## src/rtl/cic_interpolator.sv

```systemverilog
// CIC interpolator: N low-rate combs, zero-stuff by R, N high-rate integrators.
// Low-rate samples enter via valid/ready; one output per enabled cycle.
module cic_interpolator #(
    parameter int N         = 3,
    parameter int R         = 4,
    parameter int M         = 1,
    parameter int IN_WIDTH  = 16,
    parameter int OUT_WIDTH = 22
) (
    input  logic                        clk,
    input  logic                        reset,
    input  logic                        enable,
    input  logic signed [IN_WIDTH-1:0]  in_data,
    input  logic                        in_valid,
    output logic                        in_ready,
    output logic signed [OUT_WIDTH-1:0] out_data,
    output logic                        out_valid,
    output logic                        underrun
);

    localparam int W  = IN_WIDTH + N * $clog2(R * M);
    localparam int PW = $clog2(R);

    logic [PW-1:0]       phase;
    logic                slot;
    logic                fire;
    logic signed [W-1:0] dly [N][M];
    logic signed [W-1:0] comb_sig [N+1];
    logic signed [W-1:0] stuff;
    logic signed [W-1:0] integ [N];
    logic [N:0]          prime_sr;

    assign slot     = enable && (phase == '0);
    assign in_ready = slot && reset;
    assign fire     = in_valid && in_ready;

    // A missed slot feeds zero into the combs rather than stale data.
    always_comb begin
        comb_sig[0] = '0;
        if (in_valid) begin
            comb_sig[0] = {{(W-IN_WIDTH){in_data[IN_WIDTH-1]}}, in_data};
        end
        for (int k = 0; k < N; k++) begin
            comb_sig[k+1] = comb_sig[k] - dly[k][M-1];
        end
    end

    always_ff @(posedge clk or negedge reset) begin
        if (!reset) begin
            phase <= '0;
        end else if (enable) begin
            if (phase == PW'(R - 1)) begin
                phase <= '0;
            end else begin
                phase <= phase + 1'b1;
            end
        end
    end

    always_ff @(posedge clk or negedge reset) begin
        if (!reset) begin
            for (int k = 0; k < N; k++) begin
                for (int j = 0; j < M; j++) begin
                    dly[k][j] <= '0;
                end
            end
        end else if (slot) begin
            for (int k = 0; k < N; k++) begin
                dly[k][0] <= comb_sig[k];
                for (int j = 1; j < M; j++) begin
                    dly[k][j] <= dly[k][j-1];
                end
            end
        end
    end

    // Integrators wrap modulo 2^W; the combs undo the wrap exactly.
    always_ff @(posedge clk or negedge reset) begin
        if (!reset) begin
            stuff    <= '0;
            out_data <= '0;
            for (int k = 0; k < N; k++) begin
                integ[k] <= '0;
            end
        end else if (enable) begin
            stuff    <= (phase == '0) ? comb_sig[N] : '0;
            integ[0] <= integ[0] + stuff;
            for (int k = 1; k < N; k++) begin
                integ[k] <= integ[k] + integ[k-1];
            end
            out_data <= integ[N-1][W-1 -: OUT_WIDTH];
        end
    end

    always_ff @(posedge clk or negedge reset) begin
        if (!reset) begin
            prime_sr  <= '0;
            out_valid <= 1'b0;
            underrun  <= 1'b0;
        end else begin
            if (enable) begin
                prime_sr <= {prime_sr[N-1:0], prime_sr[0] | fire};
            end
            out_valid <= enable && prime_sr[N];
            underrun  <= slot && !in_valid;
        end
    end

endmodule

```

## config.mk

```make
export PLATFORM = asap7
export DESIGN_NAME = cic_interpolator
export DESIGN_NICKNAME = d
export VERILOG_FILES = /design/src/rtl/cic_interpolator.sv
export SDC_FILE = /design/constraint.sdc
export NUM_CORES = 1
export LEC_CHECK = 0
export BUFFER_PORTS_ARGS = -buffer_cell BUFx2_ASAP7_75t_R
export CORE_ASPECT_RATIO = 1.5
export CORE_MARGIN = 1
export CORE_UTILIZATION = 59
export CORNER = BC
export CTS_CLUSTER_DIAMETER = 5
export DETAILED_ROUTE_END_ITERATION = 7
export PLACE_DENSITY = 0.78
export RECOVER_POWER = 50
export SYNTH_ARGS = -nofsm -noshare
export SYNTH_HDL_FRONTEND = slang
export SYNTH_SLANG_ARGS = --single-unit
```

## constraint.sdc

```tcl
# times in ps, capacitances in fF
create_clock -name clk -period 750 [get_ports clk]
set_input_delay 37.5 -clock clk [delete_from_list [all_inputs] [get_ports clk]]
set_output_delay 37.5 -clock clk [all_outputs]
set_load 1 [all_outputs]
```

## Word level (Yosys, flattened, before mapping)

Index checks and enable logic that the tools add are counted.

- Logic and storage cells: 31
- Input port bits: 20
- Register bits after elaboration: 184
- Output and inout bits: 25

- Eq/ne operators: 1
- Mux-type cells: 3
- Bitwise logic cells: 1
- Reduce and logical (&&, ||, !) cells: 7
- Add/subtract/negate cells: 7

Operator list:

| kind | number |
|---|---|
| adder 22 bit | 3 |
| subtractor 22 bit | 3 |
| 2-to-1 mux 22 bit | 2 |
| logical AND 1 bit | 5 |
| adder 2 x 1 -> 2 bit, second input constant | 1 |
| == test 2 bit, second input constant | 1 |
| zero test 2 bit | 1 |
| 2-to-1 mux 2 bit | 1 |
| zero test 1 bit | 1 |
| OR 1 bit | 1 |

## Depth between registers and ports, before layout

Gate-level depths: netlist of the first run.

- Word-level depth: 5
- Depth in mapped cells: 26
- Depth with buffers taken out: 23

## Worst setup path after synthesis of the first run

No wires, ideal clock.

- Path kind: input -> register
- Start point: input port in_valid
- End point: register stuff[19]
- Data arrival time: 608.5 ps
- Buffers on the path: 4
- Setup time: 14.8 ps
- Slack: 126.7 ps
- Cell stages on the path: 26
- Data required time: 735.2 ps
- Cell sequence: BUFx6f > BUFx3 > BUFx3 > BUFx2 > NAND2x1 > FAx1 > INVx1 > FAx1 > INVx1 > FAx1 > XOR2x2 > INVx1 > OA31x2 > AO221x1 > OR2x2 > AO32x1 > AO21x1 > AND3x1 > AOI221x1 > OR5x1 > AOI211x1 > NOR2x1 > OR5x1 > NAND3x1 > AO221x1 > AO32x2

RTL lines:

| what | line | source |
|---|---|---|
| start: declaration | 14 | `input logic in_valid,` |
| end signal: assignment | 86 | `stuff <= (phase == '0) ? comb_sig[N] : '0;` |
| end: declaration | 29 | `logic signed [W-1:0] stuff;` |

==> results.sh, run 1 <==
export IMPL_dpl_hpwl_um=2354
export IMPL_fin_tns_setup_ps=0
export IMPL_slew_violations=127
export IMPL_grt_max_degree=127
export IMPL_multiInputGateArea_um2=134.2
export IMPL_tightestPinTransition_ps=479.2
export IMPL_regArea_um2=65.20
export IMPL_ys_warn_count=1
export IMPL_drive_above_1_share_pct=42.58
export IMPL_rows=85
export IMPL_hp_class="in2reg"
export IMPL_syn_area_um2=210.8
export IMPL_grt_pass1_wl_um=5536
export IMPL_grt_use_total_pct=9.164
export IMPL_io_buffers=44
export IMPL_crit_slowest_cell="FAx1"
export IMPL_cp_arrival_ps=689
export IMPL_critPathKind="reg2reg"
export IMPL_num_vias=13120
export IMPL_finalHoldWorstSlack_ps=2.928
export IMPL_routedWlPerCell_um=1.770
export IMPL_worstPathMaxFanout=6
export IMPL_viasPerCell=7.203
export IMPL_synthArstFlopShare_pct=100.0
export IMPL_drt_iter0_markers=263
export IMPL_core_area_um2=353.2
export IMPL_dp_slack_ps=75.85
export IMPL_fp_dieH_um=25.15
export IMPL_clock_path_buffers=2
export IMPL_cts_sinks=172
export IMPL_fin_skew_ps=6.846
export IMPL_yosysSeqAreaShare_pct=30.93
export IMPL_clk_latency_ps=63
export IMPL_htreeDepth=4
export IMPL_drv_cap=1
export IMPL_grt_overflow=0
export IMPL_m4_wirelength_um=146
export IMPL_startpoint_type="flip-flop"
export IMPL_cp_required_ps=793
export IMPL_critical_path_max_stage_delay_ps=71
export IMPL_setup_violations=0
export IMPL_fp_dieW_um=17.43
export IMPL_drc=0
export IMPL_initial_core_util_pct=59.69
export IMPL_cts_tree="built"
export IMPL_pin_count=45
export IMPL_fmax_ghz=1.548
export IMPL_drt_m2_wl_um=1120
export IMPL_grt_pass1_vias=12680
export IMPL_fin_nets=1675
export IMPL_post_route_period_util_pct=86.15
export IMPL_ys_types=55
export IMPL_routed_wl_um=3223
export IMPL_syn2layout_area_growth_pct=8.071
export IMPL_dr_wl_m3_um=1910
export IMPL_cts_buffers=17
export IMPL_end_kind="flip-flop"
export IMPL_outcome="finished, violations left"
export IMPL_crit_chain="OA211x2 -> OR2x2 -> AO32x1 -> AND5x2 -> AO221x1 -> AND2x2 -> MAJx2 -> AOI21x1 -> FAx1 -> XNOR2x2 -> OR4x1 -> OA31x2 -> NAND2x1 -> FAx1 -> INVx1 -> OA211x2 -> AOI21x1 -> NAND3x1 -> AO221x1 -> AO32x2"
export IMPL_clockRootBuffer="BUFx8"
export IMPL_num_fill_cells=1787
export IMPL_crit_buf_inv=1
export IMPL_cts_resized_gates=0
export IMPL_hold_viol_final=0
export IMPL_avgSynthCellArea_um2=0.1420
export IMPL_synthCells=1485
export IMPL_antenna_left=0
export IMPL_finalCriticalPeriod_ps=646.1
export IMPL_fin_ws_ps=103.9
export IMPL_violations="capacitance limit, slew limit"
export IMPL_synth_seq_cells=172
export IMPL_dr_pass1_iters=4
export IMPL_instances_no_fill=1821
export IMPL_rsz0062_at_grt="false"
export IMPL_clk_pin_slew_ps=13
export IMPL_critPathTopFamily="compound AO/OA/AOI/OAI gates"
export IMPL_maxSlewHeadroom_pct=-49.75
export IMPL_globalplace_congestion=0.5532
export IMPL_final_cell_mix="DFFASRHQNx1, TIEHIx1, XNOR2x2"
export IMPL_numPlacedInstances=1787
export IMPL_cts_setup_buffers=0
export IMPL_num_antenna_cells=0
export IMPL_floorplan_die_area_um2=438.5
export IMPL_ys_flop_type="DFFASRHQNx1"
## path summary, 6_finish.rpt
path                       startpoint         to  slack [ps]  cells after the start
setup / recovery              dly[49]  stuff[19]         104                     20
hold / removal             in_data[0]    dly[44]           3                      3
setup reg to reg              dly[49]  stuff[19]         104                     20
hold reg to reg              stuff[1]   stuff[1]          41                      1
max in group asynchronous       reset    dly[49]         590                      3
min in group asynchronous       reset  stuff[17]          14                      2
## per-layer routing
metal	part of all wire, %	GRT usage, %
M6	0	0
M7	0	0
M5	1.4	2.022
M3	59	22.16
M2	35	18.10
M4	4.5	1.488
## sequential cells by signal (all words and copies together) (netlist names)
| signal | count |
|---|---|
| integ | 66 |
| prime_sr | 4 |
| out_valid | 1 |
| dly | 54 |
| stuff | 22 |
| underrun | 1 |
| phase | 2 |
| out_data | 22 |
## cells in the mapped netlist, drive strengths merged (4+ instances only)
master,instances,share of area (%)
NAND2,85,3.6
AND2,127,5.3
NOR2,60,2.5
AOI221,4,0.39
OR3,35,1.5
OA21,92,4.5
NOR3,8,0.61
AO31,7,0.77
OR4,21,1.0
AOI21,20,1.1
INV,102,2.1
NAND3,8,0.61
AND3,34,1.5
FA,17,1.6
OA31,8,0.83
AO22,20,1.3
AO32,10,0.56
AND5,9,0.66
OA22,11,0.76
OR5,9,0.50
OAI22,17,1.2
AO21,90,3.8
XOR2,49,3.7
AO221,12,0.84
AND4,18,0.87
AOI211,11,0.91
AO211,10,1.1
OA211,31,1.7
MAJ,70,4.4
BUF,90,3.4
OAI21,23,1.3
DFFASRHQN,172,31
OA221,7,0.77
XNOR2,149,11
OR2,40,1.7
## cells by family after synthesis
kind of cell | Yosys count | share of synthesized area [%]
other | 1 | 0.02075
flip-flops | 172 | 30.93
buffers and inverters | 192 | 5.484
XOR/XNOR | 198 | 15.08
adder cells (fa/ha/maj) | 87 | 6.003
AND/OR/NAND/NOR | 454 | 20.22
AO/OA/AOI/OAI | 381 | 22.27
## worst min-delay path: cells and delay by family
family | cells | cell delay [ps]
simple gates | 1 | 14
compound gates | 1 | 14
buf+inv | 1 | 11
## stage by stage
stage	instance area (um2)	util [%]
floorplan	218.3	-
global placement	220.4	62.39
detailed placement	220.4	62.39
CTS	228.1	64.58
global route	227.8	64.51
finish	227.8	64.51
## area by class of cell
cell class,count,area share (%)
multi-input combinational,1120,58.89
sequential,172,28.62
tie,172,3.302
clock buffer,19,2.508
tap,170,2.176
inverter,102,1.965
timing repair buffer,53,1.721
clock inverter,13,0.8255
## repair_timing
| action | in CTS | in global routing |
|---|---|---|
| endpoints found under the hold margin | 28 | 0 |
| setup endpoints to repair | 0 | 0 |
| hold buffers | 2 | 0 |
Power of run 1 is not shown: default switching activity piles up to over one toggle a cycle in this logic, so the estimate is an artifact.
==> run 2: changes to the inputs <==
Settings changed: CORE_UTILIZATION 59 to 57, CTS_BUF_LIST from default to BUFx8_ASAP7_75t_R BUFx16f_ASAP7_75t_R, PLACE_DENSITY 0.78 to 0.79.
Clock period 750 ps to 540 ps, I/O delays scaled along.
==> run 2 against run 1 <==
  * Highest routed layer unchanged
  * Routed wire length rose by 6.9%
  * Sequential share of layout area fell by 1.3 points
  * Clock-buffer cell count decreased by 1
  * Maximum frequency increased by 19%
  * Cell count grew 7.0%
  * Largest cell class unchanged
  * Worst hold slack improved by 1.8 ps
  * Critical path type unchanged
  * Global-route usage grew 0.26 points
  * Non-clock buffer count is 125 higher
  * The run ends with setup timing unresolved
  * Register-to-register slack got worse by 110 ps
==> results.sh, run 2 (synthesis gave the netlist of run 1 again) <==
export IMPL_fin_ws_ps=-1.468
export IMPL_drc=0
export IMPL_worstPathMaxFanout=3
export IMPL_clk_pin_slew_ps=12
export IMPL_place_area_um2=230.1
export IMPL_floorplan_die_area_um2=452.3
export IMPL_fp_dieH_um=25.55
export IMPL_hp_class="in2reg"
export IMPL_initial_core_util_pct=57.98
export IMPL_num_antenna_cells=0
export IMPL_num_fill_cells=1849
export IMPL_maxSlewHeadroom_pct=14.36
export IMPL_hold_viol_final=0
export IMPL_routedWlPerCell_um=1.768
export IMPL_syn2layout_area_growth_pct=13.09
export IMPL_cp_arrival_ps=585
export IMPL_drive_above_1_share_pct=46.85
export IMPL_clk_latency_ps=62
export IMPL_crit_slowest_cell="DFFASRHQNx1"
export IMPL_grt_pass1_wl_um=5833
export IMPL_cts_tree="built"
export IMPL_fmax_ghz=1.847
export IMPL_drv_cap=0
export IMPL_finalHoldWorstSlack_ps=4.732
export IMPL_critPathKind="reg2reg"
export IMPL_num_vias=13840
export IMPL_fp_dieW_um=17.70
export IMPL_routed_wl_um=3444
export IMPL_cp_required_ps=584
export IMPL_regMostFlops="integ"
export IMPL_io_buffers=44
export IMPL_crit_chain="AO21x2 -> INVx2 -> FAx1 -> INVx1 -> FAx1 -> INVx1 -> FAx1 -> XOR2x2 -> INVx1 -> OA31x2 -> AO221x2 -> AO21x1 -> AO32x1 -> AO31x2 -> AND3x1 -> AOI221x1 -> OR5x1 -> AOI211x1 -> NOR2x1 -> OR5x1 -> NAND3x1 -> AO221x1 -> AO32x2"
export IMPL_core_area_um2=363.6
export IMPL_final_cell_mix="DFFASRHQNx1, TIEHIx1, XNOR2x2"
export IMPL_startpoint_type="flip-flop"
export IMPL_cts_sinks=172
export IMPL_grt_max_degree=87
export IMPL_tightestPinTransition_ps=274.0
export IMPL_slew_violations=0
export IMPL_clockRootBuffer="BUFx8"
export IMPL_finalCriticalPeriod_ps=541.5
export IMPL_r2r_slack_ps=-1
export IMPL_largest_reg_flops=66
export IMPL_post_route_period_util_pct=100.3
export IMPL_biggestRegsByFlops="integ (66), dly (54)"
export IMPL_grt_pass1_vias=13250
export IMPL_globalplace_congestion=0.5674
export IMPL_fin_nets=1800
export IMPL_rsz0062_at_grt="true"
export IMPL_dpl_hpwl_um=2561
export IMPL_fin_skew_ps=5.825
export IMPL_viasPerCell=7.107
export IMPL_grt_use_total_pct=9.424
export IMPL_cts_buffers=17
export IMPL_pin_count=45
export IMPL_critical_path_max_stage_delay_ps=43
export IMPL_end_kind="flip-flop"
export IMPL_dr_pass1_iters=6
export IMPL_rows=86
export IMPL_setup_violations=2
export IMPL_clock_path_buffers=2
export IMPL_final_area_um2=238.4
export IMPL_htreeDepth=4
export IMPL_violations="setup timing"
export IMPL_grt_overflow=0
export IMPL_antenna_left=0
export IMPL_drt_iter0_markers=348
export IMPL_outcome="finished, violations left"
-- run 2: worst max-delay path, delay by kind of cell (launching register included) --
kind	cells	cell delay (ps)
flip-flops	1	43
XOR/XNOR	1	30
AO/OA/AOI/OAI	10	193
buffers and inverters	4	47
adder cells (fa/ha/maj)	3	85
AND/OR/NAND/NOR	5	123
-- run 2: final cells by class --
type	count	area, um2	share of cell area, %
clock buffers	18	5.482	2.299
clock inverters	14	1.166	0.4892
inverters	102	4.491	1.883
multi-input cells	1120	134.3	56.33
flip-flops and latches	172	65.20	27.35
well taps	172	5.016	2.104
tie cells	172	7.523	3.155
repair buffers	178	15.24	6.390
-- run 2: worst paths after layout --
check,from,endpoint,depth (start not counted)
worst max register to register,dly[44],stuff[19],23
worst max-delay path,dly[44],stuff[19],23
worst min register to register,stuff[1],stuff[1],1
max in group asynchronous,reset,dly[22],3
worst min-delay path,in_data[8],dly[52],4
min in group asynchronous,reset,integ[39],3
-- run 2: what timing repair did --
action,CTS,global route
setup buffers,3,12
hold buffers,7,1
endpoints found under the hold margin,19,1
endpoints found under the setup margin,5,8
gates resized for setup,0,1
pin swaps,10,19
-- run 2: layer usage --
layer	GRT usage (%)	routed length (um)	up-vias
M1	-	-	5487
M2	18.40	1171	7864
M3	23.08	2042	455
M4	1.731	177	38
M5	1.868	52	0
M6	0	0	0
M7	0	0	-
-- run 2: stage by stage --
stage               setup TNS (ps)  setup WS (ps)  std cells  util [%]
global route                -83.77         -21.21       1948     65.57
CTS                              0         0.7241       1936     65.32
detailed placement          -63.16         -22.71       1894     63.28
global placement            -28.45         -12.39       1894     63.28
finish                      -2.484         -1.468       1948     65.57
floorplan                   -235.9         -59.00       1656         -
Power of run 2 is left out for the same reason.
==> run 3: changes to the inputs <==
Clock period 540 ps to 480 ps, I/O delays scaled along.
==> run 3 against run 2 <==
  * The run still ends with setup timing unresolved
  * Critical path depth shrank 1
  * Non-clock buffer count grew 143
  * Flip-flop and latch count is the same
  * Core utilization grew 3.6 points
  * Worst setup slack lost 53 ps
  * Clock skew grew 0.062 ps
  * Critical path type unchanged
  * Critical endpoint is now stuff[17]
  * Largest cell class unchanged
  * Highest routed layer unchanged
==> results.sh, run 3 (synthesis gave the netlist of run 1 again) <==
export IMPL_drive_above_1_share_pct=51.04
export IMPL_clk_latency_ps=61
export IMPL_antenna_left=0
export IMPL_numPlacedInstances=2012
export IMPL_post_route_period_util_pct=111.3
export IMPL_final_area_um2=251.5
export IMPL_largest_reg_flops=66
export IMPL_startpoint_type="flip-flop"
export IMPL_pin_count=45
export IMPL_r2r_slack_ps=-54
export IMPL_hp_class="in2reg"
export IMPL_cts_tree="built"
export IMPL_end_kind="flip-flop"
export IMPL_fin_ws_ps=-54.24
export IMPL_grt_pass1_wl_um=6097
export IMPL_place_area_um2=240.6
export IMPL_num_vias=14510
export IMPL_rr_worst_depth=22
export IMPL_grt_overflow=0
export IMPL_clockRootBuffer="BUFx8"
export IMPL_endpoint="stuff[17]"
export IMPL_crit_reg2reg_capture="stuff[17]"
export IMPL_initial_core_util_pct=57.98
export IMPL_critPathKind="reg2reg"
export IMPL_routedWlPerCell_um=1.720
export IMPL_drv_cap=0
export IMPL_outcome="finished, violations left"
export IMPL_worstHoldPathCells=4
export IMPL_cts_buffers=17
export IMPL_fin_skew_ps=5.887
export IMPL_grt_max_degree=127
export IMPL_fp_dieH_um=25.55
export IMPL_viasPerCell=6.940
export IMPL_crit_reg2reg_launch="dly[52]"
export IMPL_hold_viol_final=0
export IMPL_drc=0
export IMPL_maxSlewHeadroom_pct=26.21
export IMPL_tightestPinTransition_ps=236.1
export IMPL_clk_pin_slew_ps=13
export IMPL_rows=86
export IMPL_fin_nets=1943
export IMPL_finalCriticalPeriod_ps=534.2
export IMPL_setup_violations=19
export IMPL_grt_pass1_vias=14030
export IMPL_regMostFlops="integ"
export IMPL_routed_wl_um=3594
export IMPL_biggestRegsByFlops="integ (66), dly (54)"
export IMPL_cts_sinks=172
export IMPL_instances_no_fill=2090
export IMPL_final_cell_mix="BUFx3, DFFASRHQNx1, TIEHIx1"
export IMPL_htreeDepth=4
export IMPL_worstPathMaxFanout=4
export IMPL_cp_arrival_ps=576
export IMPL_cp_required_ps=521
export IMPL_finalHoldWorstSlack_ps=2.179
export IMPL_floorplan_die_area_um2=452.3
export IMPL_dr_pass1_iters=4
export IMPL_fmax_ghz=1.872
export IMPL_syn2layout_area_growth_pct=19.29
export IMPL_startpoint="dly[52]"
export IMPL_io_buffers=44
export IMPL_final_common_cell="BUFx3"
export IMPL_num_antenna_cells=0
export IMPL_grt_use_total_pct=9.811
export IMPL_drt_iter0_markers=301
export IMPL_globalplace_congestion=0.5559
export IMPL_clock_path_buffers=2
export IMPL_slew_violations=0
export IMPL_core_area_um2=363.6
export IMPL_dpl_hpwl_um=2672
export IMPL_fp_dieW_um=17.70
export IMPL_rsz0062_at_grt="true"
export IMPL_violations="setup timing"
export IMPL_dp_slack_ps=-69.10
==> run 3: changes by cell type in the layout (fill, tap and decap cells not counted), sizes merged <==
cell and change:
INV -3, CKINVDC +1, BUF +144
==> run 3: worst max-delay path: stages, from the launching register on <==
cell and delay (ps):
DFFASRHQNx1 43, BUFx3 18, BUFx3 14, AND4x1 22, OR3x1 16, AND5x2 30
AO221x2 30, AND2x2 17, MAJx2 17, AOI21x1 10, FAx1 28, BUFx3 18
XNOR2x2 27, OA33x2 25, OA31x2 23, NAND2x2 13, FAx1 30, BUFx3 20
XOR2x2 20, OR5x1 31, NAND3x1 21, XNOR2x2 29, OAI22x1 10
==> run 3: metal layers <==
| layer | GRT usage, % | wire, um |
|---|---|---|
| M3 | 24.08 | 2118 |
| M4 | 1.569 | 179 |
| M6 | 0 | 0 |
| M7 | 0 | 0 |
| M5 | 1.832 | 50 |
| M2 | 19.41 | 1244 |
==> run 3: how the worst min path moves through the flow <==
| stage | startpoint | end | slack [ps] |
|---|---|---|---|
| after floorplan | reset | dly[0] | 7 |
| after global placement | prime_sr[2] | prime_sr[2] | 41 |
| after detailed placement | prime_sr[2] | prime_sr[2] | 41 |
| after CTS | in_data[11] | dly[55] | 0.6 |
| after global routing | in_data[11] | dly[55] | 1 |
| final | in_data[11] | dly[55] | 2 |
==> run 3: through the flow <==
step           setup TNS, ps  util [%]
2_1_floorplan         -815.9         -
3_3_place_gp          -443.7     66.16
3_5_place_dp          -535.3     66.16
4_1_cts               -477.1     68.68
5_1_grt               -712.8     69.17
6_report              -439.0     69.17
==> run 3: cell type report <==
| type | instances | area [um2] |
|---|---|---|
| Timing Repair Buffer | 321 | 28.02 |
| Fill cell | 1834 | 112.1 |
| Tap cell | 172 | 5.016 |
| Clock buffer | 19 | 5.657 |
| Inverter | 102 | 4.534 |
| Sequential cell | 172 | 65.20 |
| Multi-Input combinational cell | 1120 | 134.5 |
| Clock inverter | 12 | 1.094 |
| Tie cell | 172 | 7.523 |
==> run 3: what timing repair did <==
item	4_1_cts	5_1_grt
hold buffers	11	0
setup buffers	18	20
hold endpoints to repair	59	0
endpoints found under the setup margin	23	25
gates resized for setup	4	6
pin swaps	58	60
Power of run 3 is left out for the same reason.
